[src/rtl/serial_pkg.sv]
// ============================================================================
// Module      : serial_pkg
// Description : Shared types, constants and helpers for the serial transmitter.
// Revision    : 1.0 - initial release
// ============================================================================
`default_nettype none

package serial_pkg;

    localparam int SER_WIDTH     = 4;
    localparam int SER_MAX_WIDTH = 32;

    typedef enum logic [1:0] {
        ST_IDLE   = 2'd0,
        ST_SHIFT  = 2'd1,
        ST_PARITY = 2'd2
    } tx_state_t;

    // Callers zero-extend narrower words; padding does not change even parity.
    function automatic logic even_parity(input logic [SER_MAX_WIDTH-1:0] data);
        return ^data;
    endfunction

endpackage

`default_nettype wire

[src/rtl/serial_tx_hold.sv]
// ============================================================================
// Module      : serial_tx_hold
// Description : One-entry valid/ready holding register feeding the shifter.
// Revision    : 1.0 - initial release
// ============================================================================
`default_nettype none

module serial_tx_hold #(
    parameter int WIDTH = 4
) (
    input  logic             clk,
    input  logic             reset,
    input  logic [WIDTH-1:0] din,
    input  logic             din_valid,
    output logic             din_ready,
    input  logic             pop,
    output logic [WIDTH-1:0] dout,
    output logic             full
);

    logic             r_full;
    logic [WIDTH-1:0] r_data;
    logic             w_accept;

    // Ready depends only on stored state, never on din_valid.
    assign din_ready = !r_full && !reset;
    assign w_accept  = din_valid && din_ready;

    always_ff @(posedge clk) begin
        if (reset) begin
            r_full <= 1'b0;
            r_data <= '0;
        end else if (w_accept) begin
            r_full <= 1'b1;
            r_data <= din;
        end else if (pop) begin
            r_full <= 1'b0;
        end
    end

    assign dout = r_data;
    assign full = r_full;

endmodule

`default_nettype wire

[src/rtl/serial_tx.sv]
// ============================================================================
// Module      : serial_tx
// Description : Parallel-in/serial-out transmitter with valid/ready input.
//               Define SERIAL_TX_PARITY_EN to append an even-parity bit.
// Revision    : 1.0 - initial release
// ============================================================================
`default_nettype none

module serial_tx
    import serial_pkg::*;
#(
    parameter int   WIDTH      = SER_WIDTH,
    parameter int   MSB_FIRST  = 1,
    parameter logic IDLE_LEVEL = 1'b0
) (
    input  logic             clk,
    input  logic             reset,
    input  logic [WIDTH-1:0] din,
    input  logic             din_valid,
    output logic             din_ready,
    output logic             serial_out,
    output logic             serial_valid,
    output logic             busy,
    output logic             done
);

    localparam int             CW     = $clog2(WIDTH + 1);
    localparam logic [CW-1:0]  C_LAST = CW'(WIDTH - 1);
    localparam logic [CW-1:0]  C_ONE  = CW'(1);

    tx_state_t        r_state;
    tx_state_t        w_state_next;
    logic [WIDTH-1:0] r_shift;
    logic [WIDTH-1:0] w_shift_next;
    logic [WIDTH-1:0] w_hold_dout;
    logic [CW-1:0]    r_bit_cnt;
    logic             w_hold_full;
    logic             w_load;
    logic             w_last;
    logic             w_cur_bit;

    serial_tx_hold #(
        .WIDTH (WIDTH)
    ) u_hold (
        .clk       (clk),
        .reset     (reset),
        .din       (din),
        .din_valid (din_valid),
        .din_ready (din_ready),
        .pop       (w_load),
        .dout      (w_hold_dout),
        .full      (w_hold_full)
    );

    generate
        if (MSB_FIRST != 0) begin : g_msb_first
            assign w_cur_bit    = r_shift[WIDTH-1];
            assign w_shift_next = {r_shift[WIDTH-2:0], 1'b0};
        end else begin : g_lsb_first
            assign w_cur_bit    = r_shift[0];
            assign w_shift_next = {1'b0, r_shift[WIDTH-1:1]};
        end
    endgenerate

    assign w_last = (r_bit_cnt == C_LAST);
    assign busy   = (r_state != ST_IDLE) || w_hold_full;

`ifdef SERIAL_TX_PARITY_EN
    logic r_parity;

    always_ff @(posedge clk) begin
        if (reset) begin
            r_parity <= 1'b0;
        end else if (w_load) begin
            r_parity <= even_parity(SER_MAX_WIDTH'(w_hold_dout));
        end
    end
`endif

    always_comb begin
        w_state_next = r_state;
        w_load       = 1'b0;
        serial_valid = 1'b0;
        serial_out   = IDLE_LEVEL;
        done         = 1'b0;
        case (r_state)
            ST_IDLE: begin
                if (w_hold_full) begin
                    w_load       = 1'b1;
                    w_state_next = ST_SHIFT;
                end
            end
            ST_SHIFT: begin
                serial_valid = 1'b1;
                serial_out   = w_cur_bit;
                if (w_last) begin
`ifdef SERIAL_TX_PARITY_EN
                    w_state_next = ST_PARITY;
`else
                    done = 1'b1;
                    // Reload straight from hold so consecutive frames have no gap.
                    if (w_hold_full) begin
                        w_load       = 1'b1;
                        w_state_next = ST_SHIFT;
                    end else begin
                        w_state_next = ST_IDLE;
                    end
`endif
                end
            end
            ST_PARITY: begin
`ifdef SERIAL_TX_PARITY_EN
                serial_valid = 1'b1;
                serial_out   = r_parity;
                done         = 1'b1;
                if (w_hold_full) begin
                    w_load       = 1'b1;
                    w_state_next = ST_SHIFT;
                end else begin
                    w_state_next = ST_IDLE;
                end
`else
                w_state_next = ST_IDLE;
`endif
            end
            default: w_state_next = ST_IDLE;
        endcase
    end

    always_ff @(posedge clk) begin
        if (reset) begin
            r_state   <= ST_IDLE;
            r_shift   <= '0;
            r_bit_cnt <= '0;
        end else begin
            r_state <= w_state_next;
            if (w_load) begin
                r_shift   <= w_hold_dout;
                r_bit_cnt <= '0;
            end else if (r_state == ST_SHIFT) begin
                r_shift   <= w_shift_next;
                r_bit_cnt <= r_bit_cnt + C_ONE;
            end
        end
    end

endmodule

`default_nettype wire

[config.mk]
export PLATFORM = ihp-sg13g2
export DESIGN_NAME = serial_tx
export DESIGN_NICKNAME = d
export VERILOG_FILES = /design/src/rtl/serial_pkg.sv /design/src/rtl/serial_tx_hold.sv /design/src/rtl/serial_tx.sv
export SDC_FILE = /design/constraint.sdc
export NUM_CORES = 1
export LEC_CHECK = 0
export BUFFER_PORTS_ARGS = -buffer_cell sg13g2_buf_4
export CORE_AREA = 35 35 98 101
export DETAILED_ROUTE_END_ITERATION = 8
export DIE_AREA = 0 0 133 136
export PLACE_DENSITY = 0.53
export SYNTH_ARGS = -nofsm -noshare
export SYNTH_HDL_FRONTEND = slang
export SYNTH_HIERARCHICAL = 1
export SYNTH_SLANG_ARGS = --single-unit
export TNS_END_PERCENT = 1
[constraint.sdc]
create_clock -name clk -period 1.02 [get_ports clk]
set_clock_uncertainty 0.1 [all_clocks]
set_input_delay 0.102 -clock clk [delete_from_list [all_inputs] [get_ports clk]]
set_output_delay 0.102 -clock clk [all_outputs]
set_load 0.01 [all_outputs]
==> metrics.cfg, run 1 <==
[run_status]
outcome = finished clean

[sta]
tightest_slew_ns = 0.141
drv_fanout = 0
fin_ws_ns = 0.0375
tns_ns = 0
relSlewSlack_pct = 94.4
final_hold_viol_count = 0
period_minus_slack_ns = 0.982
hold_ws_ns = 0.0162
post-route-period-util_pct = 96.3
maxSlewViolCount = 0
max_clock_freq_ghz = 1.02
finalSetupViolCount = 0

[power_and_ir_drop]
p_int_mw = 0.878
sw_frac_of_total_pct = 18.2
p_leak_nw = 134
seqPwrFrac_pct = 69.4
power_frac_comb_pct = 14.9
vdd_ir_drop_max_mv = 3.36
power_switching_mw = 0.195
p_per_area_nw_per_um2 = 624
pwr-share-clk_pct = 15.7

[placed_design]
io_buffers = 11
post-dp-hpwl_um = 1960
dp_cells = 112
pre_cts_ws_ns = 0.0440
gp_congestion = 0.487

[clock_tree]
clkSinkCount = 13
clkLatencyLatePin_ns = 0.17
root_buffer = buf_2
h-tree-depth = 1
cts.path.max_buffers = 2
clk_pin_slew_worst_paths_ns = 0.08
numCtsBuffers = 3
cts_tree = done

[drt]
drt_iter0_markers = 25
ant_nets = 0
wl_metal2_um = 1260
via_count = 621
drc = 0
routed_via_density = 5.18
dr_wl_metal4_um = 28
metal3_wirelength_um = 1170
wl_um = 2460
wl_per_cell_um = 20.5
firstDrtPassIters = 4

[critical_path]
reg2regPathDepth = 5
crit_chain = nand3b_1 -> buf_2 -> buf_2 -> nand2b_1 -> a221oi_1
r2r_setup_slack_ns = 0.04
endpoint_kind = flop
cp-endpoint = r_shift[3]$_SDFFE_PP0P_
r2r_start = r_bit_cnt[2]$_SDFFE_PP0P_
critPathMaxFanout = 4
slowest_stage = dfrbpq_2
startpoint = r_bit_cnt[2]$_SDFFE_PP0P_
cp_slowest_stage_delay_ns = 0.21
cp-start-kind = flop
cp.arrival_ns = 0.92
r2r_end = r_shift[3]$_SDFFE_PP0P_
required_ns = 0.95
crit_type = reg2reg
critPathMostFrequentCell = buf_2

[final_layout]
nNetsFinal = 128
syn_to_final_growth_pct = 25.9
final_cells = 120
final.fill_count = 256
antenna_cells = 0
drive_above_1_share_pct = 20.8

[hold_path]
hold_class = in2reg

[logic_synthesis]
synth_xor_xnor_area_share_pct = 1.06
ys_types = 25
synth_compound_area_share_pct = 12.0
synth-seq-area-share_pct = 46.7
synth.avg_cell_area_um2 = 16.4
synthSimpleGateAreaFrac_pct = 25.3
synthesis.area_um2 = 1360
synth.area.mux_share_pct = 8.11
synth_comb_area_leader = simple AND/OR/NAND/NOR gates
yosysWarnings = 4
syn_inst = 83
synth-seq-cells = 13

[die]
die_y_um = 136
tapcell.inserted = 0
num_rows = 16
initial_utilization_pct = 35.9
die_area_um2 = 18100
coreArea_um2 = 3800
ios = 12
fp.dieW_um = 133

[global_route]
grt_max_degree = 9
gr-usage-all-layers_pct = 1.87
grt_antenna_before_repair = 0
grt_pass1_vias = 650
grt_overflow_total = 0
grt_pass1_wl_um = 3860

[run]
cap_viol_max_count = 0

==> power by group through the flow <==
stage	Combinational, mW	Sequential, mW	Clock, mW
finish	0.160	0.744	0.169
global route	0.176	0.746	0.188
CTS	0.158	0.742	0.176
detailed placement	0.155	0.758	0
global placement	0.154	0.758	0
floorplan	0.106	0.756	0
==> metal layers <==
metal / track usage [%] / up-vias / part of all wire, %
Metal5: 0 / - / 0
Metal4: 0 / 0 / 1.1
Metal3: 3.22 / 10 / 48
Metal2: 4.36 / 256 / 51
Metal1: - / 355 / -
==> logic make-up (layout without fill, tap and decap cells) <==
group           count (synthesis)  after routing
simple gates                   38             38
compound gates                 16             16
flops                          13             13
buf+inv                         7             33
mux                             6              6
other cells                     2             13
xor+xnor                        1              1
==> stage by stage <==
stage | power (mW) | cell area (µm²) | utilization, %
2_1_floorplan | 0.861 | 1440 | -
3_3_place_gp | 0.913 | 1620 | 42.7
3_5_place_dp | 0.913 | 1620 | 42.7
4_1_cts | 1.08 | 1680 | 44.1
5_1_grt | 1.11 | 1720 | 45.2
6_report | 1.07 | 1720 | 45.2
==> what timing repair did <==
action                                 CTS  global route
hold buffers                             1             0
setup endpoints to repair                2             3
endpoints found under the hold margin    3             0
setup buffers                            0             3
resized for setup                        3             6
==> synth_stat cells <==
master / count / area share [%]
a21oi_1: 6 / 4.0
a221oi_1: 3 / 3.2
a22oi_1: 1 / 0.80
and2_1: 2 / 1.3
buf_2: 1 / 0.66
buf_4: 2 / 2.1
buf_8: 1 / 1.7
dfrbpq_1: 13 / 47
inv_1: 2 / 0.80
inv_2: 1 / 0.53
mux2_1: 5 / 6.6
mux2_2: 1 / 1.5
nand2_1: 4 / 2.1
nand2b_1: 8 / 5.3
nand3_1: 2 / 1.3
nand3b_1: 1 / 0.93
nand4_1: 2 / 1.6
nor2_1: 4 / 2.1
nor2b_1: 10 / 6.6
nor2b_2: 1 / 0.93
o21ai_1: 6 / 4.0
or2_1: 3 / 2.0
or3_1: 1 / 0.93
tiehi: 2 / 1.1
xor2_1: 1 / 1.1
==> cell usage in the layout (no fill, tap or decap), drive strengths merged, types with 2 or more instances in the layout <==
master | netlist | routed
buf | 4 | 28
tiehi | 2 | 13
dfrbpq | 13 | 13
nor2b | 11 | 11
nand2b | 8 | 8
o21ai | 6 | 6
mux2 | 6 | 6
a21oi | 6 | 6
nand2 | 4 | 4
inv | 3 | 4
nor2 | 4 | 4
or2 | 3 | 3
a221oi | 3 | 3
and2 | 2 | 2
nand3 | 2 | 2
nand4 | 2 | 2
==> cell type report <==
type                            instances  area (µm²)  area share (%)
Sequential cell                        13         642            37.4
Clock inverter                          1        5.44           0.317
Timing Repair Buffer                   26         288            16.8
Tie cell                               13        94.3            5.49
Clock buffer                            3        27.2            1.58
Multi-Input combinational cell         61         642            37.4
Inverter                                3        18.1            1.06
==> worst max-delay path: cells and delay by family, from the launching register on <==
family	cells	cell delay [ns]
AND/OR/NAND/NOR	2	0.21
AO/OA/AOI/OAI	1	0.13
flip-flops	1	0.21
buffers and inverters	2	0.19
==> worst min path at each step <==
stage	to	cells after the start	startpoint	slack, ns
floorplan	r_bit_cnt[1]$_SDFFE_PP0P_	1	reset	0.05
CTS	u_hold/full$_SDFFE_PP0P_	3	din_valid	0.01
global placement	r_bit_cnt[1]$_SDFFE_PP0P_	2	reset	0.17
finish	u_hold/full$_SDFFE_PP0P_	3	din_valid	0.02
detailed placement	r_bit_cnt[1]$_SDFFE_PP0P_	2	reset	0.17
global route	u_hold/full$_SDFFE_PP0P_	3	din_valid	0.02
==> registers in the layout, indices dropped and copies added, names as in the netlist <==
register / count
r_state: 1
r_bit_cnt: 3
u_hold/full: 1
u_hold/dout: 4
r_shift: 4
(Power assumes the default switching activity.)
==> inputs of run 2 (changes only) <==
PLACE_DENSITY = 0.45   (was 0.53)
SYNTH_HIERARCHICAL = default   (was 1)
==> run 2 against run 1 <==
Compared with the run above:
- setup slack improved by 0.018 ns
- flip-flop and latch count unchanged
- non-clock buffer count down 4
- synthesized area fell by 19%
- sequential share of layout area increased by 5.5 points
- sequential power shrank 2%
- power down 6.6%
- utilization is 5.5 points lower
- clock power about the same
- hold slack better by 0.051 ns
- via count fell by 20%
- count of clock-buffer cells in the layout is the same
- critical endpoint is now done
- largest cell class unchanged
- highest routed layer unchanged
==> metrics.cfg, run 2 <==
[run_status]
outcome = finished clean  ; unchanged

[sta]
final_hold_viol_count = 0  ; unchanged
tns_ns = 0  ; unchanged
finalSetupViolCount = 0  ; unchanged
maxSlewViolCount = 0  ; unchanged
relSlewSlack_pct = 93.2  ; was 94.4%
rsz0062_at_grt = yes
drv_fanout = 0  ; unchanged
post-route-period-util_pct = 94.6  ; was 96.3%
tightest_slew_ns = 0.171  ; was 0.141 ns
period_minus_slack_ns = 0.965  ; was 0.982 ns
max_clock_freq_ghz = 1.04  ; was 1.02 GHz

[final_layout]
drive_above_1_share_pct = 20.2  ; was 20.8%
antenna_cells = 0  ; unchanged
syn_to_final_growth_pct = 37.1  ; was 25.9%
final_cells = 104  ; was 120
nNetsFinal = 112  ; was 128
final_util_pct = 39.6  ; was 45.2%
layout_commonest_cell = tiehi  ; unchanged
final_cell_mix = tiehi (13), nand2_1 (11), buf_4 (11)  ; was tiehi (13), buf_4 (12), buf_1 (11)

[global_route]
metal2_usage_pct = 3.88  ; was 4.36%
gr-usage-all-layers_pct = 1.63  ; was 1.87%
grt_overflow_total = 0  ; unchanged
metal3_usage_pct = 2.76  ; was 3.22%
grt_pass1_vias = 534  ; was 650
grt_max_degree = 8  ; was 9
busiest_layer = Metal2  ; unchanged
grt_antenna_before_repair = 0  ; unchanged
grt_pass1_wl_um = 3070  ; was 3860 µm
use_metal4_pct = 0  ; unchanged

[logic_synthesis]
yosysWarnings = 1  ; was 4
synth.most_common_cell = dfrbpq_1  ; unchanged
synthFlopType = dfrbpq_1  ; unchanged
synth-seq-cells = 13  ; unchanged
synth.avg_cell_area_um2 = 16.4  ; about the same
synthTopCellsByCount = dfrbpq_1 (13), nand2_1 (11), a21oi_1 (10), nor2_1 (10)  ; was dfrbpq_1 (13), nor2b_1 (10), nand2b_1 (8)
syn_inst = 67  ; was 83
ys_types = 17  ; was 25
ys_top_cells_by_area = dfrbpq_1 (58%), a21oi_1 (8.3%), nand2_1 (7.3%)  ; was dfrbpq_1 (47%), mux2_1 (6.6%), nor2b_1 (6.6%)
yosys.area.top_type_share_pct = 57.9  ; was 46.7%
synth_top_area_cell = dfrbpq_1  ; unchanged
synthesis.area_um2 = 1100  ; was 1360 µm²
synth-seq-area-share_pct = 57.9  ; was 46.7%

[drt]
wl_um = 2140  ; was 2460 µm
routed_via_density = 4.76  ; was 5.18
ant_nets = 0  ; unchanged
wl_per_cell_um = 20.6  ; was 20.5 µm
via_count = 495  ; was 621
firstDrtPassIters = 4  ; unchanged
drc = 0  ; unchanged
drt_iter0_markers = 22  ; was 25

[placed_design]
dp_cells = 94  ; was 112
post-dp-hpwl_um = 1650  ; was 1960 µm
io_buffers = 11  ; unchanged
gp_congestion = 0.480  ; was 0.487

[clock_tree]
cts.path.max_buffers = 2  ; unchanged
clk_pin_slew_worst_paths_ns = 0.08  ; about the same
cts_tree = done  ; unchanged
h-tree-depth = 1  ; unchanged
clkSinkCount = 13  ; unchanged
numCtsBuffers = 3  ; unchanged
clkLatencyLatePin_ns = 0.18  ; was 0.17 ns
root_buffer = buf_2  ; unchanged

[die]
tapcell.inserted = 0  ; unchanged
die_y_um = 136  ; unchanged
initial_utilization_pct = 28.9  ; was 35.9%
die_area_um2 = 18100  ; unchanged
coreArea_um2 = 3800  ; unchanged
num_rows = 16  ; unchanged
ios = 12  ; unchanged
fp.dieW_um = 133  ; unchanged

[critical_path]
crit_type = reg2out  ; was reg2reg
endpoint_kind = output pin  ; was flop
critPathMaxFanout = 5  ; was 4
r2r_setup_slack_ns = 0.07  ; was 0.04 ns
required_ns = 0.82  ; was 0.95 ns
cp.arrival_ns = 0.76  ; was 0.92 ns
path_buf_inv = 1  ; was 2
crit_chain = nand3b_1 -> nor2_1 -> buf_4  ; was nand3b_1 -> buf_2 -> buf_2 -> nand2b_1 -> a221oi_1
cp_slowest_stage_delay_ns = 0.23  ; was 0.21 ns
slowest_stage = dfrbpq_2  ; unchanged
cp-start-kind = flop  ; unchanged
cpLargestDelayFamily = flip-flops  ; unchanged

[power_and_ir_drop]
pwr-share-clk_pct = 17.0  ; was 15.7%
p_leak_nw = 147  ; was 134 nW
sw_frac_of_total_pct = 17.1  ; was 18.2%
power_switching_mw = 0.171  ; was 0.195 mW
power_frac_comb_pct = 10.3  ; was 14.9%
p_per_area_nw_per_um2 = 665  ; was 624 nW/µm²
vdd_ir_drop_max_mv = 3.00  ; was 3.36 mV
power.total_mw = 1.00  ; was 1.07 mW
seqPwrFrac_pct = 72.7  ; was 69.4%
p_int_mw = 0.831  ; was 0.878 mW

[hold_path]
hold_class = in2reg  ; unchanged

[run]
cap_viol_max_count = 0  ; unchanged

## run 2: cell count changes in the layout (fill, tap and decap cells not counted), moves of 6 or more
cell,previous run,this run
buf_1,11,5
nand2_1,4,11
nand2b_1,8,0
nor2_1,3,10
nor2b_1,10,4
o21ai_1,6,0
## run 2: cell families after synthesis
kind of cell	count (synthesis)	synth area share [%]
AOI/OAI and AO/OA	16	14.8
xor gates and xnor gates	1	1.32
buffers and inverters	5	2.64
DFF	13	57.9
other	1	0.660
and+or+nand+nor	31	22.6
## run 2: through the flow
step / setup WS (ns) / cell area [µm²] / hold slack [ns]
2_1_floorplan: 0.131 / 1190 / 0.0547
3_3_place_gp: 0.101 / 1380 / 0.162
3_5_place_dp: 0.0807 / 1380 / 0.161
4_1_cts: 0.00577 / 1500 / 0.0616
5_1_grt: -0.0265 / 1510 / 0.0708
6_report: 0.0555 / 1510 / 0.0675
## run 2: what timing repair did
action,in CTS,in global routing
setup buffers,1,0
endpoints found under the hold margin,7,0
hold buffers,5,0
endpoints found under the setup margin,2,4
pin swaps,1,0
resized for setup,1,5
## run 2: final timing paths
| path | from | end | cells after the start |
|---|---|---|---|
| worst max-delay path | r_bit_cnt[0]$_SDFFE_PP0P_ | done | 3 |
| worst min-delay path | din_valid | u_hold.full$_SDFFE_PP0P_ | 3 |
| worst max register to register | r_bit_cnt[0]$_SDFFE_PP0P_ | r_shift[3]$_SDFFE_PP0P_ | 5 |
| worst min register to register | r_shift[2]$_SDFFE_PP0P_ | r_shift[3]$_SDFFE_PP0P_ | 2 |
## run 2: layout make-up
class | count | area, µm²
clock buffer | 3 | 27.2
clock inverter | 1 | 5.44
fill | 257 | 2300
inverter | 4 | 21.8
multi-input combinational | 48 | 426
sequential | 13 | 646
tie | 13 | 94.3
timing repair buffer | 22 | 287
## run 2: worst min-delay path, cell delays in order
cell and delay [ns]:
buf_4 0.06, nand2_1 0.08, a21oi_1 0.08
## run 2: routing by layer
| layer | part of all wire (%) | routed length, µm |
|---|---|---|
| Metal2 | 54 | 1150 |
| Metal3 | 45 | 964 |
| Metal4 | 1.1 | 24 |
| Metal5 | 0 | 0 |
## run 2: power groups by stage
| stage | sequential (mW) | combinational [mW] | clock (mW) |
|---|---|---|---|
| floorplan | 0.737 | 0.0461 | 0 |
| global placement | 0.741 | 0.0919 | 0 |
| detailed placement | 0.740 | 0.0906 | 0 |
| CTS | 0.724 | 0.103 | 0.185 |
| global route | 0.727 | 0.116 | 0.198 |
| finish | 0.728 | 0.103 | 0.171 |
